`src/rtl/acc_dump_if.sv`:
```
// acc_dump_if: output port of the integrate-and-dump controller.
//
// Handshake: the producer raises dump_valid while dump_data and dump_index
// hold an unconsumed dump. A transfer completes on a rising clk edge
// where dump_valid and dump_ready are both 1. While dump_valid=1 and
// dump_ready=0, the producer keeps dump_valid high. It also keeps
// dump_data and dump_index stable, except in the overwrite build.
//
// Signals:
//   dump_data  [DATA_WIDTH] producer -> consumer, captured sum
//   dump_valid [1]          producer -> consumer, slot holds a dump
//   dump_ready [1]          consumer -> producer, consumer accepts
//   dump_index [CNT_WIDTH]  producer -> consumer, dump sequence number
interface acc_dump_if #(
  parameter int DATA_WIDTH = 8,
  parameter int CNT_WIDTH  = 16
);
  logic [DATA_WIDTH-1:0] dump_data;
  logic                  dump_valid;
  logic                  dump_ready;
  logic [CNT_WIDTH-1:0]  dump_index;

  modport master (
    output dump_data,
    output dump_valid,
    output dump_index,
    input  dump_ready
  );

  modport slave (
    input  dump_data,
    input  dump_valid,
    input  dump_index,
    output dump_ready
  );
endinterface

```
`src/rtl/acc_dump.sv`:
```
// acc_dump: integrate-and-dump controller that sits after an accumulator.
// It counts enabled samples. Every ACC_LEN samples it captures the
// accumulator sum into a one-entry output slot and pulses acc_clr so
// that the accumulator restarts from zero. A dump that cannot be placed
// because the slot is still full is lost. Each loss increments a
// saturating drop counter.
//
// Build option: define ACC_DUMP_OVERWRITE_EN and a conflicting new dump
// replaces the held dump. The replaced dump is the one counted as lost.
// Without the macro, the new dump is discarded and counted as lost.
//
// Ports:
//   clk, rst    clock, synchronous active-high reset
//   en          sample valid (same enable that drives the accumulator)
//   data_in     accumulator running sum
//   acc_clr     one-cycle clear to the accumulator (combinational)
//   drop_count  saturating count of lost dumps
//   cnt_dbg     sample counter state, for observation
//   dump        acc_dump_if.master output port (data/valid/ready/index)
module acc_dump #(
  parameter int DATA_WIDTH = 8,
  parameter int ACC_LEN    = 16,
  parameter int CNT_WIDTH  = 16
) (
  input  logic                  clk,
  input  logic                  rst,
  input  logic                  en,
  input  logic [DATA_WIDTH-1:0] data_in,
  output logic                  acc_clr,
  output logic [CNT_WIDTH-1:0]  drop_count,
  output logic [CNT_WIDTH-1:0]  cnt_dbg,
  acc_dump_if.master            dump
);

  localparam logic [CNT_WIDTH-1:0] CNT_LAST = CNT_WIDTH'(ACC_LEN - 1);

  logic [CNT_WIDTH-1:0]  cnt_q, cnt_d;
  logic                  valid_q, valid_d;
  logic [DATA_WIDTH-1:0] data_q, data_d;
  logic [CNT_WIDTH-1:0]  index_q, index_d;
  logic [CNT_WIDTH-1:0]  drop_q, drop_d;
  logic                  term;
  logic                  accept;
  logic                  conflict;

  always_comb begin
    // Reset gates term, so that no clear pulse is issued while in reset.
    term     = ~rst & en & (cnt_q == CNT_LAST);
    accept   = valid_q & dump.dump_ready;
    // The slot stays full past this edge, so a new dump has nowhere to go.
    conflict = term & valid_q & ~dump.dump_ready;

    cnt_d   = cnt_q;
    valid_d = valid_q;
    data_d  = data_q;
    index_d = index_q;
    drop_d  = drop_q;

    if (en) begin
      cnt_d = term ? '0 : cnt_q + CNT_WIDTH'(1);
    end

    if (conflict) begin
      if (drop_q != '1) begin
        drop_d = drop_q + CNT_WIDTH'(1);
      end
`ifdef ACC_DUMP_OVERWRITE_EN
      data_d  = data_in;
      index_d = index_q + CNT_WIDTH'(1);
`else
      data_d  = data_q;
      index_d = index_q;
`endif
    end else if (term) begin
      // Either the slot is empty, or it drains on this same edge.
      valid_d = 1'b1;
      data_d  = data_in;
      index_d = index_q + CNT_WIDTH'(1);
    end else if (accept) begin
      valid_d = 1'b0;
    end
  end

  always_ff @(posedge clk) begin
    if (rst) begin
      cnt_q   <= '0;
      valid_q <= 1'b0;
      data_q  <= '0;
      index_q <= '0;
      drop_q  <= '0;
    end else begin
      cnt_q   <= cnt_d;
      valid_q <= valid_d;
      data_q  <= data_d;
      index_q <= index_d;
      drop_q  <= drop_d;
    end
  end

  assign acc_clr         = term;
  assign drop_count      = drop_q;
  assign cnt_dbg         = cnt_q;
  assign dump.dump_valid = valid_q;
  assign dump.dump_data  = data_q;
  assign dump.dump_index = index_q;

endmodule

```
`src/flat_wrapper.sv`:
```
// flat-port wrapper written by rule: the top's interface ports become plain ports
module acc_dump_flat 
#(
  parameter int DATA_WIDTH = 8,
  parameter int ACC_LEN    = 16,
  parameter int CNT_WIDTH  = 16
)
  (clk, rst, en, data_in, acc_clr, drop_count, cnt_dbg, dump_dump_data, dump_dump_valid, dump_dump_index, dump_dump_ready);
  acc_dump_if #(.DATA_WIDTH(DATA_WIDTH), .CNT_WIDTH(CNT_WIDTH)) dump_i ();
  input  logic clk;
  input  logic rst;
  input  logic en;
  input  logic [DATA_WIDTH-1:0] data_in;
  output logic acc_clr;
  output logic [CNT_WIDTH-1:0] drop_count;
  output logic [CNT_WIDTH-1:0] cnt_dbg;
  output wire logic [$bits(dump_i.dump_data)-1:0] dump_dump_data;
  output wire logic [$bits(dump_i.dump_valid)-1:0] dump_dump_valid;
  output wire logic [$bits(dump_i.dump_index)-1:0] dump_dump_index;
  input wire logic [$bits(dump_i.dump_ready)-1:0] dump_dump_ready;
  assign dump_dump_data = dump_i.dump_data;
  assign dump_dump_valid = dump_i.dump_valid;
  assign dump_dump_index = dump_i.dump_index;
  assign dump_i.dump_ready = dump_dump_ready;
  acc_dump #(.DATA_WIDTH(DATA_WIDTH), .ACC_LEN(ACC_LEN), .CNT_WIDTH(CNT_WIDTH)) u_core (.clk(clk), .rst(rst), .en(en), .data_in(data_in), .acc_clr(acc_clr), .drop_count(drop_count), .cnt_dbg(cnt_dbg), .dump(dump_i));
endmodule
```
`config.mk`:
```
export PLATFORM = asap7
export DESIGN_NAME = acc_dump_flat
export DESIGN_NICKNAME = d
export VERILOG_FILES = /design/src/rtl/acc_dump_if.sv /design/src/rtl/acc_dump.sv /design/src/flat_wrapper.sv
export SDC_FILE = /design/constraint.sdc
export NUM_CORES = 1
export LEC_CHECK = 0
export BUFFER_PORTS_ARGS = -buffer_cell BUFx3_ASAP7_75t_R
export CELL_PAD_IN_SITES_DETAIL_PLACEMENT = 1
export CELL_PAD_IN_SITES_GLOBAL_PLACEMENT = 1
export CORE_MARGIN = 1.5
export CORE_UTILIZATION = 43
export CORNER = WC
export DETAILED_ROUTE_END_ITERATION = 7
export GPL_ROUTABILITY_DRIVEN = 0
export PLACE_DENSITY_LB_ADDON = 0.1
export SLEW_MARGIN = 20
export SYNTH_ARGS = -nofsm -noshare
export SYNTH_HDL_FRONTEND = slang
export SYNTH_SLANG_ARGS = --single-unit
```
`constraint.sdc`:
```
# times in ps, capacitances in fF
create_clock -name clk -period 530 [get_ports clk]
set_input_delay 106 -clock clk [delete_from_list [all_inputs] [get_ports clk]]
set_output_delay 106 -clock clk [all_outputs]
set_load 1 [all_outputs]
```
==> run summary, run 1 <==
end point of the critical path - acc_clr
total negative slack - 0 ps
CTS clk-pin slew, worst paths - 46 ps
area grow syn2layout - 17.7%
power per cell area - 3580 nW/µm²
1st-iter DRT viols - 60
Post-Syn Instances - 358
Die X - 13.1 µm
Slew Limit Headroom - 0.563
Cell Area, Synth - 43.8 µm²
share of flip-flops with an asynchronous set or reset - 0
Max Slew Vio Count - 0
Core Rows - 36
xor/xnor share of the synthesized area - 0.0443
Worst Path Class, Setup - flop to output pin
compound-cell area share of the yosys netlist - 0.165
Synth area leaders - DFFHQNx1, INVx1, AND3x1
Crit path max-delay family - simple AND/OR/NAND/NOR gates
simple-gate area share of the yosys netlist - 0.287
Syn Nets - 370
Routed wire per std cell - 1.81 µm
effective utilization at floorplan - 0.448
Final min period - 513 ps
post-synthesis adder-cell area fraction - 0
maximum root-to-sink buffer count - 2
# setup viols final - 0
worst-path cell chain - OR2x2 > OR4x2 > OR3x1 > INVx1 > BUFx3
Total GRT Usage - 0.0655
die footprint - 171 µm²
commonest non-fill, non-tap cell in the layout - BUFx3
hold slack - 49.9 ps
grt total ovfl - 0
CP startpoint - u_core.cnt_dbg[2]
Seq cells post-synth - 57
worst reg2reg path endpoint - u_core.drop_count[1]
DRC Markers - 0
Core Util, Final - 0.528
n_diodes - 0
Synth Flop Type - DFFHQNx1
largest net degree at the start of global routing - 26
Via-to-Cell Ratio - 6.45
Worst-Skew Late Latency - 91 ps
slowest stage delay, CP - 87 ps
Synth Warn # - 1
final hold violation count - 0
Reg-to-Reg Start - u_core.cnt_dbg[2]
die height - 13.1 µm
distinct cell type count after synthesis - 30
Clock Tree Root - BUFx2
DP Wirelength - 685 µm
status - complete, no violations
WP data arrival - 407 ps
final worst slack - 17.4 ps
H-tree levels - 3
TritonCTS Sinks - 57
Critical Path Fanout Max - 8
top cell type's share of synthesized area - 0.380
Detail Route Antenna Nets - 0
TritonCTS Buffers - 9
core area - 97.6 µm²
CP Depth - 5
Net count, final - 426
CP required - 424 ps
vias post-DR - 3161
CTS tree - done
Setup crit start kind - flop
vias in the first global route - 3128
worst-margin pin slew - 140 ps
Synth Area per Inst - 0.122 µm²
crit end category - output pin
register area share after synthesis - 0.380
global-route wire length before repair - 1.44 mm
worst hold path class - primary input to flop
# IOs - 70
largest family of logic cells by synthesized area - simple AND/OR/NAND/NOR gates
Buf/Inv on CP - 2
ratio of cells with drive above 1 in the final layout - 0.388
fmax - 1950 MHz
RSZ-0062 raised after global routing - yes
drt pass-1 iters - 3
most frequent cells in the layout - BUFx3, INVx1, DFFHQNx1, AND3x1, OR3x1
cell taking the most area after synthesis - DFFHQNx1
slowest stage cell, crit path - DFFHQNx1
Buffers on Ports - 69
Leakage - 782 nW
clk_skew - 8.89 ps
post-route clock period utilization - 0.967
Register-to-Register Path Depth - 7
internal reg-to-reg setup slack - 32 ps
final instance area - 51.6 µm²
pre-CTS setup slack - 61.0 ps
number of hold buffers added after cts - 0
placed cell area - 49.6 µm²
DRT Wirelength - 888 µm
Max VDD drop - 1.44 mV
MaxCap Viol Count - 0
==> metal layers <==
| layer | wire, µm | vias to the layer above | track usage | part of all wire |
|---|---|---|---|---|
| M7 | 0 | - | 0 | 0 |
| M6 | 0 | 0 | 0 | 0 |
| M5 | 32 | 0 | 0.0252 | 0.036 |
| M4 | 68 | 46 | 0.0276 | 0.077 |
| M3 | 414 | 128 | 0.125 | 0.47 |
| M2 | 372 | 1680 | 0.143 | 0.42 |
| M1 | - | 1307 | - | - |
==> state kept, by name, summed over array words and instances, names as in the netlist <==
register / cells
u_core.cnt_dbg: 16
u_core.drop_count: 16
u_core.dump.dump_index: 16
u_core.dump.dump_data: 8
u_core.dump.dump_valid: 1
==> how the worst min path moves through the flow <==
| stage | from | cells after the start | slack (ps) | end |
|---|---|---|---|---|
| floorplan | u_core.drop_count[15] | 1 | 81 | u_core.drop_count[15] |
| global placement | u_core.dump.dump_index[4] | 1 | 84 | u_core.dump.dump_index[4] |
| detailed placement | u_core.drop_count[15] | 1 | 85 | u_core.drop_count[15] |
| CTS | rst | 2 | 45 | u_core.drop_count[2] |
| global route | data_in[7] | 2 | 40 | u_core.dump.dump_data[7] |
| finish | rst | 2 | 50 | u_core.drop_count[2] |
==> power breakdown <==
group	switching [W]	internal (W)	total, W
Combinational	0.00000331	0.00000302	0.00000694
Clock	0.0000351	0.0000420	0.0000771
Sequential	0.000000334	0.000100	0.000100
Total	0.0000388	0.000145	0.000185
==> kinds of logic (layout without fill, tap and decap cells) <==
group,Yosys count,after routing
compound gates,62,62
buf+inv,95,155
flops,57,57
xor+xnor,12,12
simple gates,132,132
==> final cells by class <==
class | instances | area [µm²]
Multi-Input combinational cell | 206 | 21.8
Sequential cell | 57 | 16.6
Clock buffer | 15 | 1.66
Fill cell | 695 | 46.1
Inverter | 62 | 2.73
Tap cell | 72 | 2.10
Timing Repair Buffer | 78 | 6.69
==> synthesized netlist by cell type (all sizes together), types with 8 or more instances <==
library cell,instances
INV,62
DFFHQN,57
BUF,33
AND3,24
OR4,22
OR3,21
NAND2,19
OA211,16
AND2,13
AO21,12
OA21,12
XNOR2,12
OAI21,11
OR2,8
==> repair_timing <==
item                       4_1_cts  5_1_grt
gates resized for setup          0        1
setup endpoints to repair        1        1
pin swaps                        1        0
setup buffers                    1        3
==> through the flow <==
step | power, W | std cells
after detailed placement | 0.000112 | 471
final | 0.000185 | 490
after CTS | 0.000186 | 487
after floorplan | 0.000109 | 358
after global routing | 0.000190 | 490
after global placement | 0.000112 | 471
No activity file was read; power rests on OpenSTA's default activity.
==> run 2: changes to the inputs <==
--- a/config.mk
+++ b/config.mk
@@ -5,11 +5,12 @@
 export SDC_FILE = /design/constraint.sdc
 export NUM_CORES = 1
 export LEC_CHECK = 0
+export ABC_AREA = 1
 export BUFFER_PORTS_ARGS = -buffer_cell BUFx3_ASAP7_75t_R
 export CELL_PAD_IN_SITES_DETAIL_PLACEMENT = 1
 export CELL_PAD_IN_SITES_GLOBAL_PLACEMENT = 1
 export CORE_MARGIN = 1.5
-export CORE_UTILIZATION = 43
+export CORE_UTILIZATION = 44
 export CORNER = WC
 export DETAILED_ROUTE_END_ITERATION = 7
 export GPL_ROUTABILITY_DRIVEN = 0
==> run 2 against run 1 <==
  * First-iteration DRC count increased by 42%
  * Synthesized cell count increased by 23%
  * Largest cell class unchanged
  * Critical path type unchanged
  * Clock-buffer cell count fell by 1
==> run summary, run 2 <==
status - complete, no violations (unchanged)
Seq cells post-synth - 57 (unchanged)
core area - 118 µm² (was 97.6 µm²)
Core Util, Final - 0.525 (was 0.528)
Detail Route Antenna Nets - 0 (unchanged)
DRC Markers - 0 (unchanged)
crit end category - output pin (unchanged)
Max Slew Vio Count - 0 (unchanged)
distinct cell type count after synthesis - 29 (was 30)
post-route clock period utilization - 0.935 (was 0.967)
global-route wire length before repair - 1.78 mm (was 1.44 mm)
DP Wirelength - 824 µm (was 685 µm)
Hold Path End - u_core.cnt_dbg[13] (was u_core.drop_count[2])
MaxCap Viol Count - 0 (unchanged)
CP Depth - 5 (unchanged)
# IOs - 70 (unchanged)
maximum root-to-sink buffer count - 2 (unchanged)
fmax - 2020 MHz (was 1950 MHz)
Cell Area, Synth - 53.4 µm² (was 43.8 µm²)
hold slack - 50.7 ps (was 49.9 ps)
Via-to-Cell Ratio - 6.16 (was 6.45)
Total GRT Usage - 0.0697 (was 0.0655)
drt pass-1 iters - 3 (unchanged)
worst reg2reg path endpoint - u_core.dump.dump_index[10] (was u_core.drop_count[1])
Synth Area per Inst - 0.121 µm² (was 0.122 µm²)
Final min period - 495 ps (was 513 ps)
top-count cell post-synth - INVx1 (unchanged)
CP required - 424 ps (about the same)
register area share after synthesis - 0.311 (was 0.380)
1st-iter DRT viols - 85 (was 60)
Critical Path Fanout Max - 6 (was 8)
Synth Flop Type - DFFHQNx1 (unchanged)
WP data arrival - 389 ps (was 407 ps)
effective utilization at floorplan - 0.451 (was 0.448)
final hold violation count - 0 (unchanged)
CTS tree - done (unchanged)
CTS clk-pin slew, worst paths - 29 ps (was 46 ps)
Slew Limit Headroom - 0.403 (was 0.563)
worst-path cell chain - NOR2x1 > NAND2x2 > INVx1 > AND5x1 > BUFx3 (was OR2x2 > OR4x2 > OR3x1 > INVx1 > BUFx3)
Reg-to-Reg Start - u_core.dump.dump_index[0] (was u_core.cnt_dbg[2])
Buf/Inv on CP - 2 (unchanged)
pre-CTS setup slack - 74.7 ps (was 61.0 ps)
# setup viols final - 0 (unchanged)
clk_skew - 5.27 ps (was 8.89 ps)
H-tree levels - 3 (unchanged)
worst-margin pin slew - 191 ps (was 140 ps)
Buffers on Ports - 69 (unchanged)
cell taking the most area after synthesis - DFFHQNx1 (unchanged)
slowest stage delay, CP - 106 ps (was 87 ps)
area grow syn2layout - 16.5% (was 17.7%)
dpl cells - 583 (was 471)
Core Rows - 40 (was 36)
Clock Tree Root - BUFx4 (was BUFx2)
Worst Path Class, Setup - flop to output pin (unchanged)
slowest stage cell, crit path - DFFHQNx1 (unchanged)
Synth Warn # - 1 (unchanged)
internal reg-to-reg setup slack - 87 ps (was 32 ps)
RSZ-0062 raised after global routing - no (was yes)
vias in the first global route - 3773 (was 3128)
number of gates resized after CTS - 0 (unchanged)
Synth area leaders - DFFHQNx1, NOR2x1, AOI21x1 (was DFFHQNx1, INVx1, AND3x1)
largest net degree at the start of global routing - 39 (was 26)
power per cell area - 2830 nW/µm² (was 3580 nW/µm²)
Syn Nets - 454 (was 370)
die height - 14.0 µm (was 13.1 µm)
Worst-Skew Late Latency - 89 ps (was 91 ps)
Net count, final - 526 (was 426)
top cell type's share of synthesized area - 0.311 (was 0.380)
worst hold path class - primary input to flop (unchanged)
Post-synth top cells - INVx1, DFFHQNx1, NOR2x1 (was INVx1, DFFHQNx1, AND3x1)
Post-CTS Setup Inserts - 0 (was 1)
DRT Wirelength - 1.05 mm (was 888 µm)
final worst slack - 34.5 ps (was 17.4 ps)
most frequent cells in the layout - BUFx3, INVx1, NOR2x1, DFFHQNx1, NAND2x1 (was BUFx3, INVx1, DFFHQNx1, AND3x1, OR3x1)
Max VDD drop - 1.74 mV (was 1.44 mV)
n_diodes - 0 (unchanged)
ratio of cells with drive above 1 in the final layout - 0.350 (was 0.388)
TritonCTS Buffers - 9 (unchanged)
Worst Hold Depth - 3 (was 2)
total negative slack - 0 ps (unchanged)
Post-Syn Instances - 442 (was 358)
Register-to-Register Path Depth - 7 (unchanged)
commonest non-fill, non-tap cell in the layout - BUFx3 (unchanged)
Routed wire per std cell - 1.77 µm (was 1.81 µm)
Crit path max-delay family - simple AND/OR/NAND/NOR gates (unchanged)
Die X - 14.0 µm (was 13.1 µm)
vias post-DR - 3675 (was 3161)
grt total ovfl - 0 (unchanged)
Hold Crit Start - en (was rst)
number of hold buffers added after cts - 0 (unchanged)
TritonCTS Sinks - 57 (unchanged)
Setup crit start kind - flop (unchanged)
die footprint - 196 µm² (was 171 µm²)
fill cell count - 874 (was 695)
share of flip-flops with an asynchronous set or reset - 0 (unchanged)
Leakage - 916 nW (was 782 nW)
Finished Layout Cells - 597 (was 490)
==> run 2: cell types whose count changed after synthesis, moves of 11 or more <==
cell,delta
NOR2x1,+51
OAI21x1,+18
BUFx2,-11
AND2x2,+18
XOR2x2,+18
AOI21x1,+31
NAND2x1,+23
OA211x2,-15
OR3x1,-18
OR4x1,-13
XNOR2x2,-11
==> run 2: power by group <==
| group | internal (W) | switching (W) |
|---|---|---|
| combinational | 0.00000281 | 0.00000431 |
| clock | 0.0000334 | 0.0000339 |
| sequential | 0.000100 | 0.000000356 |
| total | 0.000137 | 0.0000385 |
==> run 2: how the worst max path moves through the flow <==
| stage | from | slack, ps | endpoint |
|---|---|---|---|
| after floorplan | u_core.drop_count[0] | 119 | u_core.drop_count[12] |
| after global placement | en | 77 | u_core.dump.dump_data[5] |
| after detailed placement | en | 75 | u_core.dump.dump_data[6] |
| after CTS | u_core.cnt_dbg[0] | 26 | acc_clr |
| after global routing | u_core.cnt_dbg[0] | 13 | acc_clr |
| final | u_core.cnt_dbg[0] | 35 | acc_clr |
==> run 2: through the flow <==
step           power [W]  cell area (µm²)
6_report        0.000176             62.2
5_1_grt         0.000182             62.2
4_1_cts         0.000178             62.2
3_5_place_dp    0.000113             60.8
3_3_place_gp    0.000113             60.8
2_1_floorplan   0.000110             53.4
==> run 2: cell type report <==
type	count	area [µm²]	area share
Multi-Input combinational cell	298	31.9	0.513
Sequential cell	57	16.6	0.267
Clock buffer	14	1.37	0.0220
Timing Repair Buffer	77	6.71	0.108
Inverter	71	3.24	0.0521
Tap cell	80	2.33	0.0375
==> run 2: kinds of logic after synthesis <==
kind of cell | Yosys count | synth area share
DFF | 57 | 0.311
xor gates and xnor gates | 18 | 0.0541
AOI/OAI and AO/OA | 98 | 0.203
buffers and inverters | 87 | 0.0907
and+or+nand+nor | 182 | 0.340
==> run 2: metal layers <==
| layer | vias to the layer above | wire length [µm] | share of wire | track usage |
|---|---|---|---|---|
| M1 | 1535 | - | - | - |
| M2 | 1954 | 425 | 0.40 | 0.145 |
| M3 | 137 | 514 | 0.49 | 0.142 |
| M4 | 49 | 71 | 0.067 | 0.0262 |
| M5 | 0 | 42 | 0.040 | 0.0271 |
| M6 | 0 | 0 | 0 | 0 |
| M7 | - | 0 | 0 | 0 |
==> run 2: worst reg2reg max path, stage by stage, from the launching register on <==
cell and delay, ps:
DFFHQNx1 105, NOR2x1 55, NAND3x1 50, NOR2x1 64, AND2x2 59, XOR2x2 53
NAND2x1 14, AOI21x1 19
==> run 3: changes to the inputs <==
--- a/config.mk
+++ b/config.mk
@@ -10,10 +10,12 @@
 export CELL_PAD_IN_SITES_DETAIL_PLACEMENT = 1
 export CELL_PAD_IN_SITES_GLOBAL_PLACEMENT = 1
 export CORE_MARGIN = 1.5
-export CORE_UTILIZATION = 44
+export CORE_UTILIZATION = 45
 export CORNER = WC
+export CTS_BUF_LIST = BUFx2_ASAP7_75t_R BUFx4_ASAP7_75t_R BUFx8_ASAP7_75t_R
 export DETAILED_ROUTE_END_ITERATION = 7
 export GPL_ROUTABILITY_DRIVEN = 0
+export HOLD_SLACK_MARGIN = 15.0
 export PLACE_DENSITY_LB_ADDON = 0.1
 export SLEW_MARGIN = 20
 export SYNTH_ARGS = -nofsm -noshare
==> run 3 against run 2 <==
  * Worst setup slack got worse by 2.3 ps
  * Clock skew fell by 0.42 ps
  * Non-clock buffer count rose by 2
  * Largest power group unchanged
  * Hold slack got worse by 5.2 ps
  * Cell count rose by 0.34%
  * Sequential share of layout area fell by 0.19 points
  * Sequential power barely moved
  * Total power rose by 3.2%
  * Final area rose by 0.73%
  * Clock-buffer cell count fell by 3
  * Core utilization rose by 2.3 points
  * Largest cell class unchanged
  * Critical path type unchanged
==> run summary, run 3 (synthesis results as in run 2) <==
status - complete, no violations (unchanged)
MaxCap Viol Count - 0 (unchanged)
Max Slew Vio Count - 0 (unchanged)
1st-iter DRT viols - 68 (was 85)
Core Rows - 39 (was 40)
maximum root-to-sink buffer count - 2 (unchanged)
Post-CTS Setup Inserts - 0 (unchanged)
Buf/Inv on CP - 2 (unchanged)
vias in the first global route - 3791 (was 3773)
die height - 13.9 µm (was 14.0 µm)
crit end category - output pin (unchanged)
RSZ-0062 raised after global routing - no (unchanged)
Hold Crit Start - rst (was en)
DP Wirelength - 819 µm (was 824 µm)
CP required - 424 ps (about the same)
worst-path cell chain - NOR2x1 > NAND2x2 > INVx1 > AND5x1 > BUFx3 (unchanged)
Reg-to-Reg Start - u_core.cnt_dbg[0] (was u_core.dump.dump_index[0])
CTS tree - done (unchanged)
fill cell count - 863 (was 874)
effective utilization at floorplan - 0.467 (was 0.451)
worst-margin pin slew - 189 ps (was 191 ps)
M3 WL - 501 µm (was 514 µm)
worst reg2reg path endpoint - u_core.drop_count[6] (was u_core.dump.dump_index[10])
core area - 114 µm² (was 118 µm²)
Worst-Skew Late Latency - 91 ps (was 89 ps)
global-route wire length before repair - 1.81 mm (was 1.78 mm)
vias post-DR - 3718 (was 3675)
number of hold buffers added after cts - 0 (unchanged)
final instance area - 62.6 µm² (was 62.2 µm²)
post-route clock period utilization - 0.939 (was 0.935)
fmax - 2010 MHz (was 2020 MHz)
drt pass-1 iters - 2 (was 3)
CTS clk-pin slew, worst paths - 31 ps (was 29 ps)
placed cell area - 60.7 µm² (was 60.8 µm²)
M2 wire length - 453 µm (was 425 µm)
Worst Hold Depth - 2 (was 3)
routed wl M4 - 67 µm (was 71 µm)
grt total ovfl - 0 (unchanged)
Critical Path Fanout Max - 6 (unchanged)
worst hold path class - primary input to flop (unchanged)
clk_skew - 4.84 ps (was 5.27 ps)
Setup crit start kind - flop (unchanged)
Via-to-Cell Ratio - 6.21 (was 6.16)
total negative slack - 0 ps (unchanged)
Crit path max-delay family - simple AND/OR/NAND/NOR gates (unchanged)
Net count, final - 528 (was 526)
power per cell area - 2900 nW/µm² (was 2830 nW/µm²)
Final min period - 498 ps (was 495 ps)
# IOs - 70 (unchanged)
n_diodes - 0 (unchanged)
final hold violation count - 0 (unchanged)
Worst Path Class, Setup - flop to output pin (unchanged)
Hold Path End - u_core.cnt_dbg[9] (was u_core.cnt_dbg[13])
DRC Markers - 0 (unchanged)
die footprint - 193 µm² (was 196 µm²)
Routed wire per std cell - 1.78 µm (was 1.77 µm)
Max VDD drop - 1.49 mV (was 1.74 mV)
Register-to-Register Path Depth - 7 (unchanged)
commonest non-fill, non-tap cell in the layout - BUFx3 (unchanged)
Buffers on Ports - 69 (unchanged)
ratio of cells with drive above 1 in the final layout - 0.355 (was 0.350)
WP data arrival - 392 ps (was 389 ps)
DRT Wirelength - 1.07 mm (was 1.05 mm)
slowest stage delay, CP - 105 ps (was 106 ps)
Leakage - 927 nW (was 916 nW)
# setup viols final - 0 (unchanged)
number of gates resized after CTS - 0 (unchanged)
Total GRT Usage - 0.0707 (was 0.0697)
Clock Tree Root - BUFx4 (unchanged)
slowest stage cell, crit path - DFFHQNx1 (unchanged)
most frequent cells in the layout - BUFx3, INVx1, NOR2x1, DFFHQNx1, NAND2x1 (unchanged)
H-tree levels - 3 (unchanged)
Detail Route Antenna Nets - 0 (unchanged)
Die X - 13.9 µm (was 14.0 µm)
TritonCTS Buffers - 9 (unchanged)
Max Used Layer - M5 (unchanged)
TritonCTS Sinks - 57 (unchanged)
internal reg-to-reg setup slack - 80 ps (was 87 ps)
Slew Limit Headroom - 0.411 (was 0.403)
area grow syn2layout - 17.3% (was 16.5%)
largest net degree at the start of global routing - 39 (unchanged)
-- run 3: changes by cell type in the layout (fill, tap and decap cells not counted), sizes merged --
cell	before	now
INV	71	76
BUF	91	90
-- run 3: worst max path at each step --
| stage | slack, ps | endpoint | start | cells past startpoint |
|---|---|---|---|---|
| detailed placement | 55 | u_core.drop_count[6] | en | 9 |
| floorplan | 119 | u_core.drop_count[12] | u_core.drop_count[0] | 9 |
| global route | 14 | acc_clr | u_core.cnt_dbg[0] | 5 |
| global placement | 63 | u_core.drop_count[9] | en | 9 |
| CTS | 27 | acc_clr | u_core.cnt_dbg[0] | 5 |
| finish | 32 | acc_clr | u_core.cnt_dbg[0] | 5 |
-- run 3: worst register-to-register path: stages (launching register included) --
cell      delay (ps)
DFFHQNx1         104
NOR2x1            40
NAND2x2           45
NOR3x2            45
NAND3x2           63
NOR2x2            87
NAND2x1           41
AOI21x1           19
-- run 3: cell type report --
class | count | area [µm²] | area share
Timing Repair Buffer | 79 | 7.06 | 0.113
Clock inverter | 5 | 0.365 | 0.00582
Tap cell | 78 | 2.27 | 0.0363
Multi-Input combinational cell | 298 | 31.9 | 0.509
Inverter | 71 | 3.24 | 0.0517
Sequential cell | 57 | 16.6 | 0.265
Clock buffer | 11 | 1.17 | 0.0186
-- run 3: where the power goes --
group,switching [W],internal (W),total [W]
Clock,0.0000396,0.0000330,0.0000727
Sequential,0.000000342,0.000100,0.000101
Combinational,0.00000435,0.00000324,0.00000836
-- run 3: through the flow --
stage	power (W)	hold slack (ps)	setup WS [ps]	util	std cells
3_5_place_dp	0.000113	79.0	54.7	0.531	581
3_3_place_gp	0.000112	78.4	63.1	0.531	581
4_1_cts	0.000183	41.6	26.7	0.545	597
5_1_grt	0.000187	39.8	14.2	0.548	599
2_1_floorplan	0.000110	76.3	119	-	442
6_report	0.000182	45.5	32.2	0.548	599
-- run 3: per-layer routing --
| metal | global-route usage | vias up |
|---|---|---|
| M7 | 0 | - |
| M1 | - | 1541 |
| M5 | 0.0296 | 0 |
| M2 | 0.158 | 1997 |
| M6 | 0 | 0 |
| M4 | 0.0232 | 51 |
| M3 | 0.136 | 129 |
